===== src/rtl/carry_step_modu_subtractor.sv =====
// carry_step_modu_subtractor: multi-cycle (a - b) mod 2^WIDTH, one carry-select block per clock
// Ports:
//   clk, rst_n           clock, asynchronous active-low reset
//   in_valid, in_ready   operand handshake (a minuend, b subtrahend)
//   out_valid, out_ready result handshake
//   diff                 (a - b) mod 2^WIDTH
//   borrow, zero, ovf    unsigned a < b, diff == 0, signed overflow
module carry_step_modu_subtractor #(
    parameter int WIDTH = 32,
    parameter int BLOCK = 4
) (
    input  logic             clk,
    input  logic             rst_n,
    input  logic             in_valid,
    output logic             in_ready,
    input  logic [WIDTH-1:0] a,
    input  logic [WIDTH-1:0] b,
    output logic             out_valid,
    input  logic             out_ready,
    output logic [WIDTH-1:0] diff,
    output logic             borrow,
    output logic             zero,
    output logic             ovf
);
    localparam int NBLK = WIDTH / BLOCK;
    localparam int BW = NBLK > 1 ? $clog2(NBLK) : 1;
    localparam int MSB = WIDTH - 1;
    typedef enum logic [1:0] {IDLE, RUN, DONE} state_t;
    state_t state_q, state_d;
    logic [WIDTH-1:0] a_q, a_d, bn_q, bn_d, diff_q, diff_d;
    logic carry_q, carry_d, borrow_q, borrow_d, zero_q, zero_d, ovf_q, ovf_d;
    logic [BW-1:0] blk_q, blk_d;
    logic [BLOCK:0] s0, s1, sel;
    logic accept, last;
    always_ff @(posedge clk or negedge rst_n) begin
        if (!rst_n) begin
            state_q  <= IDLE;
            a_q      <= '0;
            bn_q     <= '0;
            diff_q   <= '0;
            carry_q  <= 1'b0;
            borrow_q <= 1'b0;
            zero_q   <= 1'b0;
            ovf_q    <= 1'b0;
            blk_q    <= '0;
        end else begin
            state_q  <= state_d;
            a_q      <= a_d;
            bn_q     <= bn_d;
            diff_q   <= diff_d;
            carry_q  <= carry_d;
            borrow_q <= borrow_d;
            zero_q   <= zero_d;
            ovf_q    <= ovf_d;
            blk_q    <= blk_d;
        end
    end
    always_comb begin
        in_ready = state_q == IDLE || (state_q == DONE && out_ready);
        accept   = in_valid && in_ready;
        last     = blk_q == BW'(NBLK - 1);
        // both conditional block sums; the registered carry picks one
        s0       = {1'b0, a_q[blk_q*BLOCK +: BLOCK]} + {1'b0, bn_q[blk_q*BLOCK +: BLOCK]};
        s1       = s0 + (BLOCK + 1)'(1);
        sel      = carry_q ? s1 : s0;
        state_d  = state_q;
        a_d      = a_q;
        bn_d     = bn_q;
        diff_d   = diff_q;
        carry_d  = carry_q;
        borrow_d = borrow_q;
        zero_d   = zero_q;
        ovf_d    = ovf_q;
        blk_d    = blk_q;
        if (accept) begin
            // a + ~b + 1 is the two's-complement subtract
            a_d     = a;
            bn_d    = ~b;
            carry_d = 1'b1;
            blk_d   = '0;
            diff_d  = '0;
            state_d = RUN;
        end else if (state_q == RUN) begin
            diff_d[blk_q*BLOCK +: BLOCK] = sel[BLOCK-1:0];
            carry_d = sel[BLOCK];
            blk_d   = last ? '0 : blk_q + BW'(1);
            if (last) begin
                state_d  = DONE;
                borrow_d = ~sel[BLOCK];
                zero_d   = diff_d == '0;
                // bn_q holds ~b, so equal MSBs here mean a and b differ in sign
                ovf_d    = (a_q[MSB] == bn_q[MSB]) && (diff_d[MSB] != a_q[MSB]);
            end
        end else if (state_q == DONE && out_ready) begin
            state_d = IDLE;
        end
    end
    assign out_valid = state_q == DONE;
    assign diff      = diff_q;
    assign borrow    = borrow_q;
    assign zero      = zero_q;
    assign ovf       = ovf_q;
endmodule


===== config.mk =====
export PLATFORM = ihp-sg13g2
export DESIGN_NAME = carry_step_modu_subtractor
export DESIGN_NICKNAME = d
export VERILOG_FILES = /design/src/rtl/carry_step_modu_subtractor.sv
export SDC_FILE = /design/constraint.sdc
export NUM_CORES = 1
export LEC_CHECK = 0
export CORE_AREA = 24 24 170 144
export CTS_CLUSTER_SIZE = 8
export DETAILED_ROUTE_END_ITERATION = 10
export DIE_AREA = 0 0 194 168
export DONT_BUFFER_PORTS = 1
export MAX_ROUTING_LAYER = Metal4
export PLACE_DENSITY = 0.77
export REMOVE_ABC_BUFFERS = 1
export SYNTH_ARGS = -nofsm -noshare
export SYNTH_HDL_FRONTEND = slang
export SYNTH_SLANG_ARGS = --single-unit
export TNS_END_PERCENT = 50

===== constraint.sdc =====
create_clock -name clk -period 5.4 [get_ports clk]
set_input_delay 0.54 -clock clk [delete_from_list [all_inputs] [get_ports clk]]
set_output_delay 0.54 -clock clk [all_outputs]
set_load 0.005 [all_outputs]

==> reports/qor.csv, run 1 <==
metric,value,unit
firstDrtPassIters,4,
synth_ff_type,dfrbpq_1,
clock_sinks,105,
place_ws,3.12,ns
fin_crit_sh,42.7,%
post_cts_resized,0,
die-height,168,um
layout.nets,571,
hold_viol_final,0,
antenna_cells,0,
drv_fanout,1,
io_pins,105,
antenna_found_initial,0,
setup_slack,3.09,ns
min_path_type,reg -> reg,
setup.worst_path.start_class,flop,
clockBufferDepth,2,
final_util,58.3,%
cts_buffers,17,
slowest_delay,0.26,ns
vias_per_cell,7.05,
syn_avg_cell_area,19.3,um^2
layout.cells.most_common_list,"105 x dfrbpq_1, 83 x o21ai_1, 77 x nand2_1",
coreArea,17100,um^2
overflow,0,
critPathArrivalTime,2.47,ns
area_growth,7.99,%
die-width,194,um
synthCells,479,
yosys_warnings,1,
cap_violations,0,
grt_pass1_wl,27.6,mm
crit_family,simple AND/OR/NAND/NOR gates,
drv_slew,0,
clock_latency,0.31,ns
fin_hold_ws,0.284,ns
antenna_left,0,
wl_per_cell,35.6,um
worst-slew-pin-transition,0.463,ns
timing.fmax,433,MHz
rsz0062_at_grt,false,
start_util,53.9,%
crit_chain,buf_1 > buf_1 > mux2_1 > o21ai_1 > nor4_2 > nand3_1 > a221oi_1 > nor4_2 > xnor2_1 > nand2_2 > o21ai_1,
clk_pin_slew_worst_paths,0.03,ns
cts_tree,built,
final.setup.tns,0,ns
skew,0.0153,ns
synth_area_leaders,"dfrbpq_1 56%, mux2_1 9.2%, o21ai_1 8.2%",
hold_buffers,0,
min_period,2.31,ns
setup_viol,0,
grt_pass1_vias,3748,
drive_gt1_share,5.31,%
vias,3583,
criticalPathCategory,reg -> reg,
violations,fanout limit,
place_hpwl,14.0,mm
layout_commonest_cell,dfrbpq_1,
tap_cells,0,
synth_top_area_share,55.8,%
grt_use_total,10.5,%
worstPathMaxFanout,8,
ys_seq_elements,105,
worst-path-buf-inv,2,
portBuffers,0,
grt_start_max_net_pins,106,
ys_seq_area_share,55.8,%
root_buffer,buf_8,
synth.largest_area_cell,dfrbpq_1,
drc,0,
postCtsSetupBuffers,0,
die_area,32600,um^2
cts.htree.levels,4,
endpoint_kind,flop,
slowest_stage,nor4_2,
status,"finished, violations left",
crit_required,5.56,ns
dr.first_iter.drc_count,231,
syn_area,9220,um^2
place.gp.congestion,0.660,
wirelength,18.1,mm
max_slew_margin,81.5,%
rows,31,
ys_types,36,
==> cells by family after synthesis <==
family | synth area share (%)
buf+inv | 3.78
mux | 13.0
flops | 55.8
compound gates | 11.5
xor+xnor | 1.26
simple gates | 14.7
==> worst reg2reg max path, delay by kind of cell (launching register included) <==
kind / cells / stage delay (ns)
and+or+nand+nor: 4 / 0.81
DFF: 1 / 0.24
AOI/OAI and AO/OA: 3 / 0.46
xor gates and xnor gates: 1 / 0.17
buffers and inverters: 2 / 0.35
muxes: 1 / 0.14
==> registers in the layout (all words and copies together) (netlist names) <==
register,flops
borrow,1
zero,1
state_q,2
ovf,1
carry_q,1
diff,32
a_q,32
bn_q,32
blk_q,3
==> metrics by stage <==
stage	instance area, um^2	std cells
finish	9960	508
global route	9960	508
CTS	9960	508
detailed placement	9170	484
global placement	9170	484
floorplan	8950	453
==> layout make-up <==
cell class              instances  area [um^2]
clock buffers                  17          749
multi-input cells             335         3730
flip-flops and latches        105         5140
inverters                      13         72.6
repair buffers                 31          225
fillers                       865         7140
clock inverters                 7         38.1
==> worst paths after layout <==
kind / slack (ns) / end / start / cells past startpoint
hold reg to reg: 0.28 / bn_q[21] / bn_q[21] / 2
min in group asynchronous: 0.35 / a_q[7] / rst_n / 0
setup / recovery: 3.09 / diff[23] / blk_q[1] / 11
hold / removal: 0.28 / bn_q[21] / bn_q[21] / 2
max in group asynchronous: 4.97 / bn_q[1] / rst_n / 0
setup reg to reg: 3.09 / diff[23] / blk_q[1] / 11
==> cell usage after synthesis, types with 3 or more instances <==
master    instances
dfrbpq_1        105
and2_1            8
mux4_1            9
nor2_1           21
a22oi_1          11
o21ai_1          83
buf_1            20
mux2_1           47
nand2_1          77
inv_1            12
nand3_1           4
or2_1             4
nor2b_1           3
a21oi_1          12
a221oi_1          4
nor3_1           13
xnor2_1           6
nand2b_1          8
==> per-layer routing <==
metal	part of all wire, %	routed length [um]	global-route usage, %
Metal2	49	8950	17.8
Metal3	48	8780	12.9
Metal4	2.1	381	0
Metal5	0	0	-
Power of run 1 is not shown: default switching activity piles up to over one toggle a cycle in this logic, so the estimate is an artifact.
==> run 2, diff against run 1 <==
--- a/config.mk
+++ b/config.mk
@@ -11,7 +11,7 @@
 export DIE_AREA = 0 0 194 168
 export DONT_BUFFER_PORTS = 1
 export MAX_ROUTING_LAYER = Metal4
-export PLACE_DENSITY = 0.77
+export PLACE_DENSITY = 0.8
 export REMOVE_ABC_BUFFERS = 1
 export SYNTH_ARGS = -nofsm -noshare
 export SYNTH_HDL_FRONTEND = slang
==> constraint.sdc (replaced) <==
create_clock -name clk -period 1.9 [get_ports clk]
set_input_delay 0.19 -clock clk [delete_from_list [all_inputs] [get_ports clk]]
set_output_delay 0.19 -clock clk [all_outputs]
set_load 0.005 [all_outputs]
==> run 2 against run 1 <==
  * First-iteration DRC count is 36% higher
  * Global-route usage is 0.50 points higher
  * Wire length is 8.6% higher
  * Non-clock buffer count is 79 higher
  * Sequential cell count stayed put
  * Utilization is 6.6 points higher
  * The flow still finishes with violations (fanout limit)
  * Via count is 9.6% higher
  * Sequential share of layout area is 5.2 points lower
==> reports/qor.csv, run 2 (synthesized netlist as in run 1, its figures left out) <==
metric,value,unit,change
overflow,0,,unchanged
final_util,64.8,%,+6.6 points
drive_gt1_share,8.86,%,+3.5 points
worstReg2RegStart,blk_q[2],,
portBuffers,0,,unchanged
fin_crit_sh,96.8,%,+54 points
worst-path-buf-inv,5,,+3
firstDrtPassIters,4,,unchanged
antenna_found_initial,0,,unchanged
slowest_delay,0.19,ns,-0.07 ns
cts_tree,built,,
r2r_end,zero,,
root_buffer,buf_8,,
clockBufferDepth,2,,unchanged
criticalPathCategory,reg -> reg,,
cts_buffers,17,,unchanged
crit_required,2.07,ns,-3.49 ns
drv_fanout,1,,unchanged
max_slew_margin,88.4,%,+6.9 points
status,"finished, violations left",,
layout_commonest_cell,dfrbpq_1,,
rows,31,,unchanged
layout.nets,650,,+14%
io_pins,105,,unchanged
setup.worst_path.start_class,flop,,
drv_slew,0,,unchanged
worst-slew-pin-transition,0.291,ns,-0.173 ns
crit_chain,buf_8 > buf_16 > nand2b_2 > o21ai_1 > o21ai_1 > buf_2 > nand3_1 > buf_1 > a221oi_1 > nor4_2 > xnor2_1 > buf_1 > or4_1 > o21ai_1,,
reg2reg_depth,14,,+3
skew,0.0106,ns,-0.00472 ns
placed_cells,504,,+4.1%
nFillCells,787,,-9.0%
hold_viol_final,0,,unchanged
antenna_cells,0,,unchanged
clock_sinks,105,,unchanged
ff2ff_setup_slack,0.06,ns,-3.03 ns
grt_use_total,11.0,%,+0.50 points
place_hpwl,14.2,mm,+1.9%
grt_pass1_vias,4027,,+7.4%
rsz0062_at_grt,true,,
violations,fanout limit,,
die-width,194,um,unchanged
area_growth,20.2,%,
place.gp.congestion,0.661,,about the same
dr.first_iter.drc_count,315,,+36%
wl_per_cell,33.5,um,-6.0%
grt_start_max_net_pins,106,,unchanged
grt_pass1_wl,29.3,mm,+6.2%
min_period,1.84,ns,-0.468 ns
clock_latency,0.30,ns,about the same
setup_viol,0,,unchanged
antenna_left,0,,unchanged
die_area,32600,um^2,unchanged
fin_hold_ws,0.00593,ns,-0.278 ns
clk_pin_slew_worst_paths,0.03,ns,about the same
coreArea,17100,um^2,unchanged
start_util,53.9,%,unchanged
critPathArrivalTime,2.01,ns,-0.46 ns
layout.cells.most_common_list,"102 x dfrbpq_1, 83 x o21ai_1, 76 x nand2_1",,
cpMostUsedCell,o21ai_1,,
min_path_type,in -> async,,
fin_cells,587,,+16%
cts.htree.levels,4,,unchanged
vias,3927,,+9.6%
drc,0,,unchanged
die-height,168,um,unchanged
crit_family,buffers and inverters,,
cap_violations,0,,unchanged
wirelength,19.7,mm,+8.6%
vias_per_cell,6.69,,-5.1%
slowest_stage,dfrbpq_2,,
endpoint_kind,flop,,
worstPathMaxFanout,7,,-1
timing.fmax,544,MHz,+25%
tap_cells,0,,unchanged
run 2: cell type report:
class	count	area [um^2]	area share, %
inverter	13	72.6	0.655
clock buffer	17	749	6.76
multi-input combinational	335	3750	33.9
clock inverter	7	38.1	0.344
timing repair buffer	110	1320	11.9
sequential	105	5150	46.5
run 2: how the worst max path moves through the flow:
stage	from	endpoint	depth (start not counted)
after global placement	blk_q[2]	diff[15]	12
after global routing	blk_q[2]	zero	14
after CTS	blk_q[1]	zero	11
after floorplan	out_ready	diff[13]	7
after detailed placement	blk_q[1]	diff[31]	10
final	blk_q[2]	zero	14
run 2: what timing repair did:
item	4_1_cts	5_1_grt
hold buffers	32	4
gates cloned	0	0
hold endpoints to repair	32	4
setup endpoints to repair	9	26
setup buffers	2	21
pin swaps	3	17
gates resized for setup	2	19
run 2: per-stage QoR:
step | instance area [um^2] | worst slack, ns | setup TNS, ns
2_1_floorplan | 8950 | -0.978 | -64.79
4_1_cts | 10700 | -0.0299 | -0.0299
6_report | 11100 | 0.0606 | 0
5_1_grt | 11100 | -0.0130 | -0.0508
3_5_place_dp | 9380 | -0.0563 | -0.356
3_3_place_gp | 9380 | 0.0924 | 0
run 2: routing by layer:
metal | part of all wire [%] | GRT usage [%] | routed length [um]
Metal5 | 0 | - | 0
Metal4 | 2.0 | 0 | 393
Metal3 | 45 | 13.1 | 8880
Metal2 | 53 | 19.3 | 10400
Power of run 2 is left out for the same reason.
==> run 3, diff against run 2 <==
--- a/config.mk
+++ b/config.mk
@@ -5,10 +5,10 @@
 export SDC_FILE = /design/constraint.sdc
 export NUM_CORES = 1
 export LEC_CHECK = 0
-export CORE_AREA = 24 24 170 144
+export CORE_AREA = 24 24 155 158
 export CTS_CLUSTER_SIZE = 8
 export DETAILED_ROUTE_END_ITERATION = 10
-export DIE_AREA = 0 0 194 168
+export DIE_AREA = 0 0 179 182
 export DONT_BUFFER_PORTS = 1
 export MAX_ROUTING_LAYER = Metal4
 export PLACE_DENSITY = 0.8
==> run 3 against run 2 <==
  * The run still ends with fanout limit unresolved
  * Wire length is 1.4% higher
  * Utilization up 1.2 points
  * Cell count up 3.2%
  * First-iteration DRC count is 1.6% higher
  * Count of clock-buffer cells in the layout unchanged
  * Sequential cell count unchanged
  * Non-clock buffer count is 19 higher
  * Register-to-register slack hardly changed
  * Setup slack got worse by 0.0036 ns
  * Critical path depth shrank 3
==> reports/qor.csv, run 3 (synthesized netlist as in run 1, its figures left out) <==
metric,value,unit,change
wl_per_cell,32.9,um,-1.8%
crit_family,compound AO/OA/AOI/OAI gates,,
io_pins,105,,unchanged
layout.nets,669,,+2.9%
place_hpwl,13.7,mm,-3.9%
cts.htree.levels,4,,unchanged
criticalPathCategory,reg -> reg,,
fin_crit_sh,97.0,%,+0.19 points
startpoint,blk_q[2],,
drc,0,,unchanged
wl_metal2,10.5,mm,+0.63%
wl_metal3,8.89,mm,about the same
clock_latency,0.35,ns,+0.05 ns
endpoint_kind,flop,,
min_period,1.84,ns,+0.00356 ns
min_path_type,in -> async,,
worstPathMaxFanout,8,,+1
layout.cells.most_common_list,"102 x dfrbpq_1, 83 x o21ai_1, 77 x nand2_1",,
antenna_left,0,,unchanged
slowest_stage,dfrbpq_2,,
crit_required,2.11,ns,+0.04 ns
grt_use_total,11.2,%,+0.28 points
coreArea,16800,um^2,-1.9%
portBuffers,0,,unchanged
metal4_length,601,um,+53%
worst-slew-pin-transition,0.618,ns,+0.327 ns
grt_start_max_net_pins,83,,-22%
tap_cells,0,,unchanged
worstReg2RegStart,blk_q[2],,
grt_pass1_vias,4088,,+1.5%
clock_sinks,105,,unchanged
timing.fmax,543,MHz,-0.19%
overflow,0,,unchanged
worst-path-buf-inv,2,,-3
clk_pin_slew_worst_paths,0.04,ns,about the same
die_area,32600,um^2,about the same
setup_viol,0,,unchanged
critPathArrivalTime,2.05,ns,+0.04 ns
drive_gt1_share,7.59,%,-1.3 points
placed_cells,503,,-0.20%
root_buffer,buf_4,,
wirelength,19.9,mm,+1.4%
r2r_end,diff[3],,
cap_violations,0,,unchanged
antenna_cells,0,,unchanged
crit_chain,buf_1 > nand2b_1 > o21ai_1 > nor2_1 > a22oi_1 > a221oi_1 > nor4_2 > xnor2_1 > nand2_2 > buf_4 > o21ai_1,,
drv_fanout,4,,+3
vias_per_cell,6.67,,-0.25%
drv_slew,0,,unchanged
rows,34,,+9.7%
cpMostUsedCell,o21ai_1,,
layout_commonest_cell,dfrbpq_1,,
cts_buffers,17,,unchanged
max_slew_margin,75.4,%,-13 points
firstDrtPassIters,4,,unchanged
fin_cells,606,,+3.2%
place.gp.congestion,0.725,,+9.8%
violations,fanout limit,,
grt_pass1_wl,29.8,mm,+1.5%
start_util,55.0,%,+1.0 points
area_growth,20.1,%,about the same
clockBufferDepth,2,,unchanged
reg2reg_depth,11,,-3
cts_tree,built,,
setup.worst_path.start_class,flop,,
status,"finished, violations left",,
dr.first_iter.drc_count,320,,+1.6%
hold_viol_final,0,,unchanged
slowest_delay,0.23,ns,+0.04 ns
skew,0.00665,ns,-0.00393 ns
die-height,182,um,+8.3%
die-width,179,um,-7.7%
cp.depth,11,,-3
ff2ff_setup_slack,0.06,ns,about the same
antenna_found_initial,0,,unchanged
vias,4044,,+3.0%
run 3: cell types whose count changed in the layout (fill, tap and decap cells not counted), sizes merged:
cell	before	now
buf	91	79
dlygate4sd3	36	67
run 3: per-stage QoR:
stage	setup TNS, ns	setup slack (ns)	util [%]	area (um^2)	hold WS, ns
final	0	0.0571	66.0	11100	0.0645
after global routing	-0.159	-0.0333	66.0	11100	0.0497
after CTS	0	0.0140	64.4	10800	0.0103
after detailed placement	0	0.0252	55.6	9320	0.274
after global placement	0	0.111	55.6	9320	0.273
after floorplan	-64.79	-0.978	-	8950	0.260
run 3: worst max path at each step:
stage,end,slack [ns]
floorplan,diff[13],-0.98
global placement,diff[19],0.11
detailed placement,diff[3],0.03
CTS,diff[3],0.01
global route,ovf,-0.03
finish,diff[3],0.06
run 3: cell type report:
| cell class | instances | area, um^2 |
|---|---|---|
| fill | 714 | 5700 |
| multi-input combinational | 335 | 3750 |
| inverter | 13 | 72.6 |
| clock buffer | 17 | 392 |
| timing repair buffer | 129 | 1680 |
| sequential | 105 | 5150 |
| clock inverter | 7 | 38.1 |
run 3: repair_timing:
| action | in CTS | in global routing |
|---|---|---|
| setup buffers | 0 | 8 |
| hold buffers | 65 | 3 |
| gates resized for setup | 0 | 19 |
| setup endpoints to repair | 0 | 26 |
| endpoints found under the hold margin | 88 | 22 |
run 3: routing by layer:
metal,share of wire [%],vias up,global-route usage (%)
Metal1,-,2024,-
Metal2,52,1896,20.2
Metal3,45,124,12.9
Metal4,3.0,0,0.122
Metal5,0,-,-
run 3: worst register-to-register path: stages, from the launching register on:
cell and delay, ns:
dfrbpq_2 0.23, buf_1 0.11, nand2b_1 0.15, o21ai_1 0.19
nor2_1 0.06, a22oi_1 0.13, a221oi_1 0.15, nor4_2 0.19
xnor2_1 0.21, nand2_2 0.08, buf_4 0.11, o21ai_1 0.09
Power of run 3 is left out for the same reason.
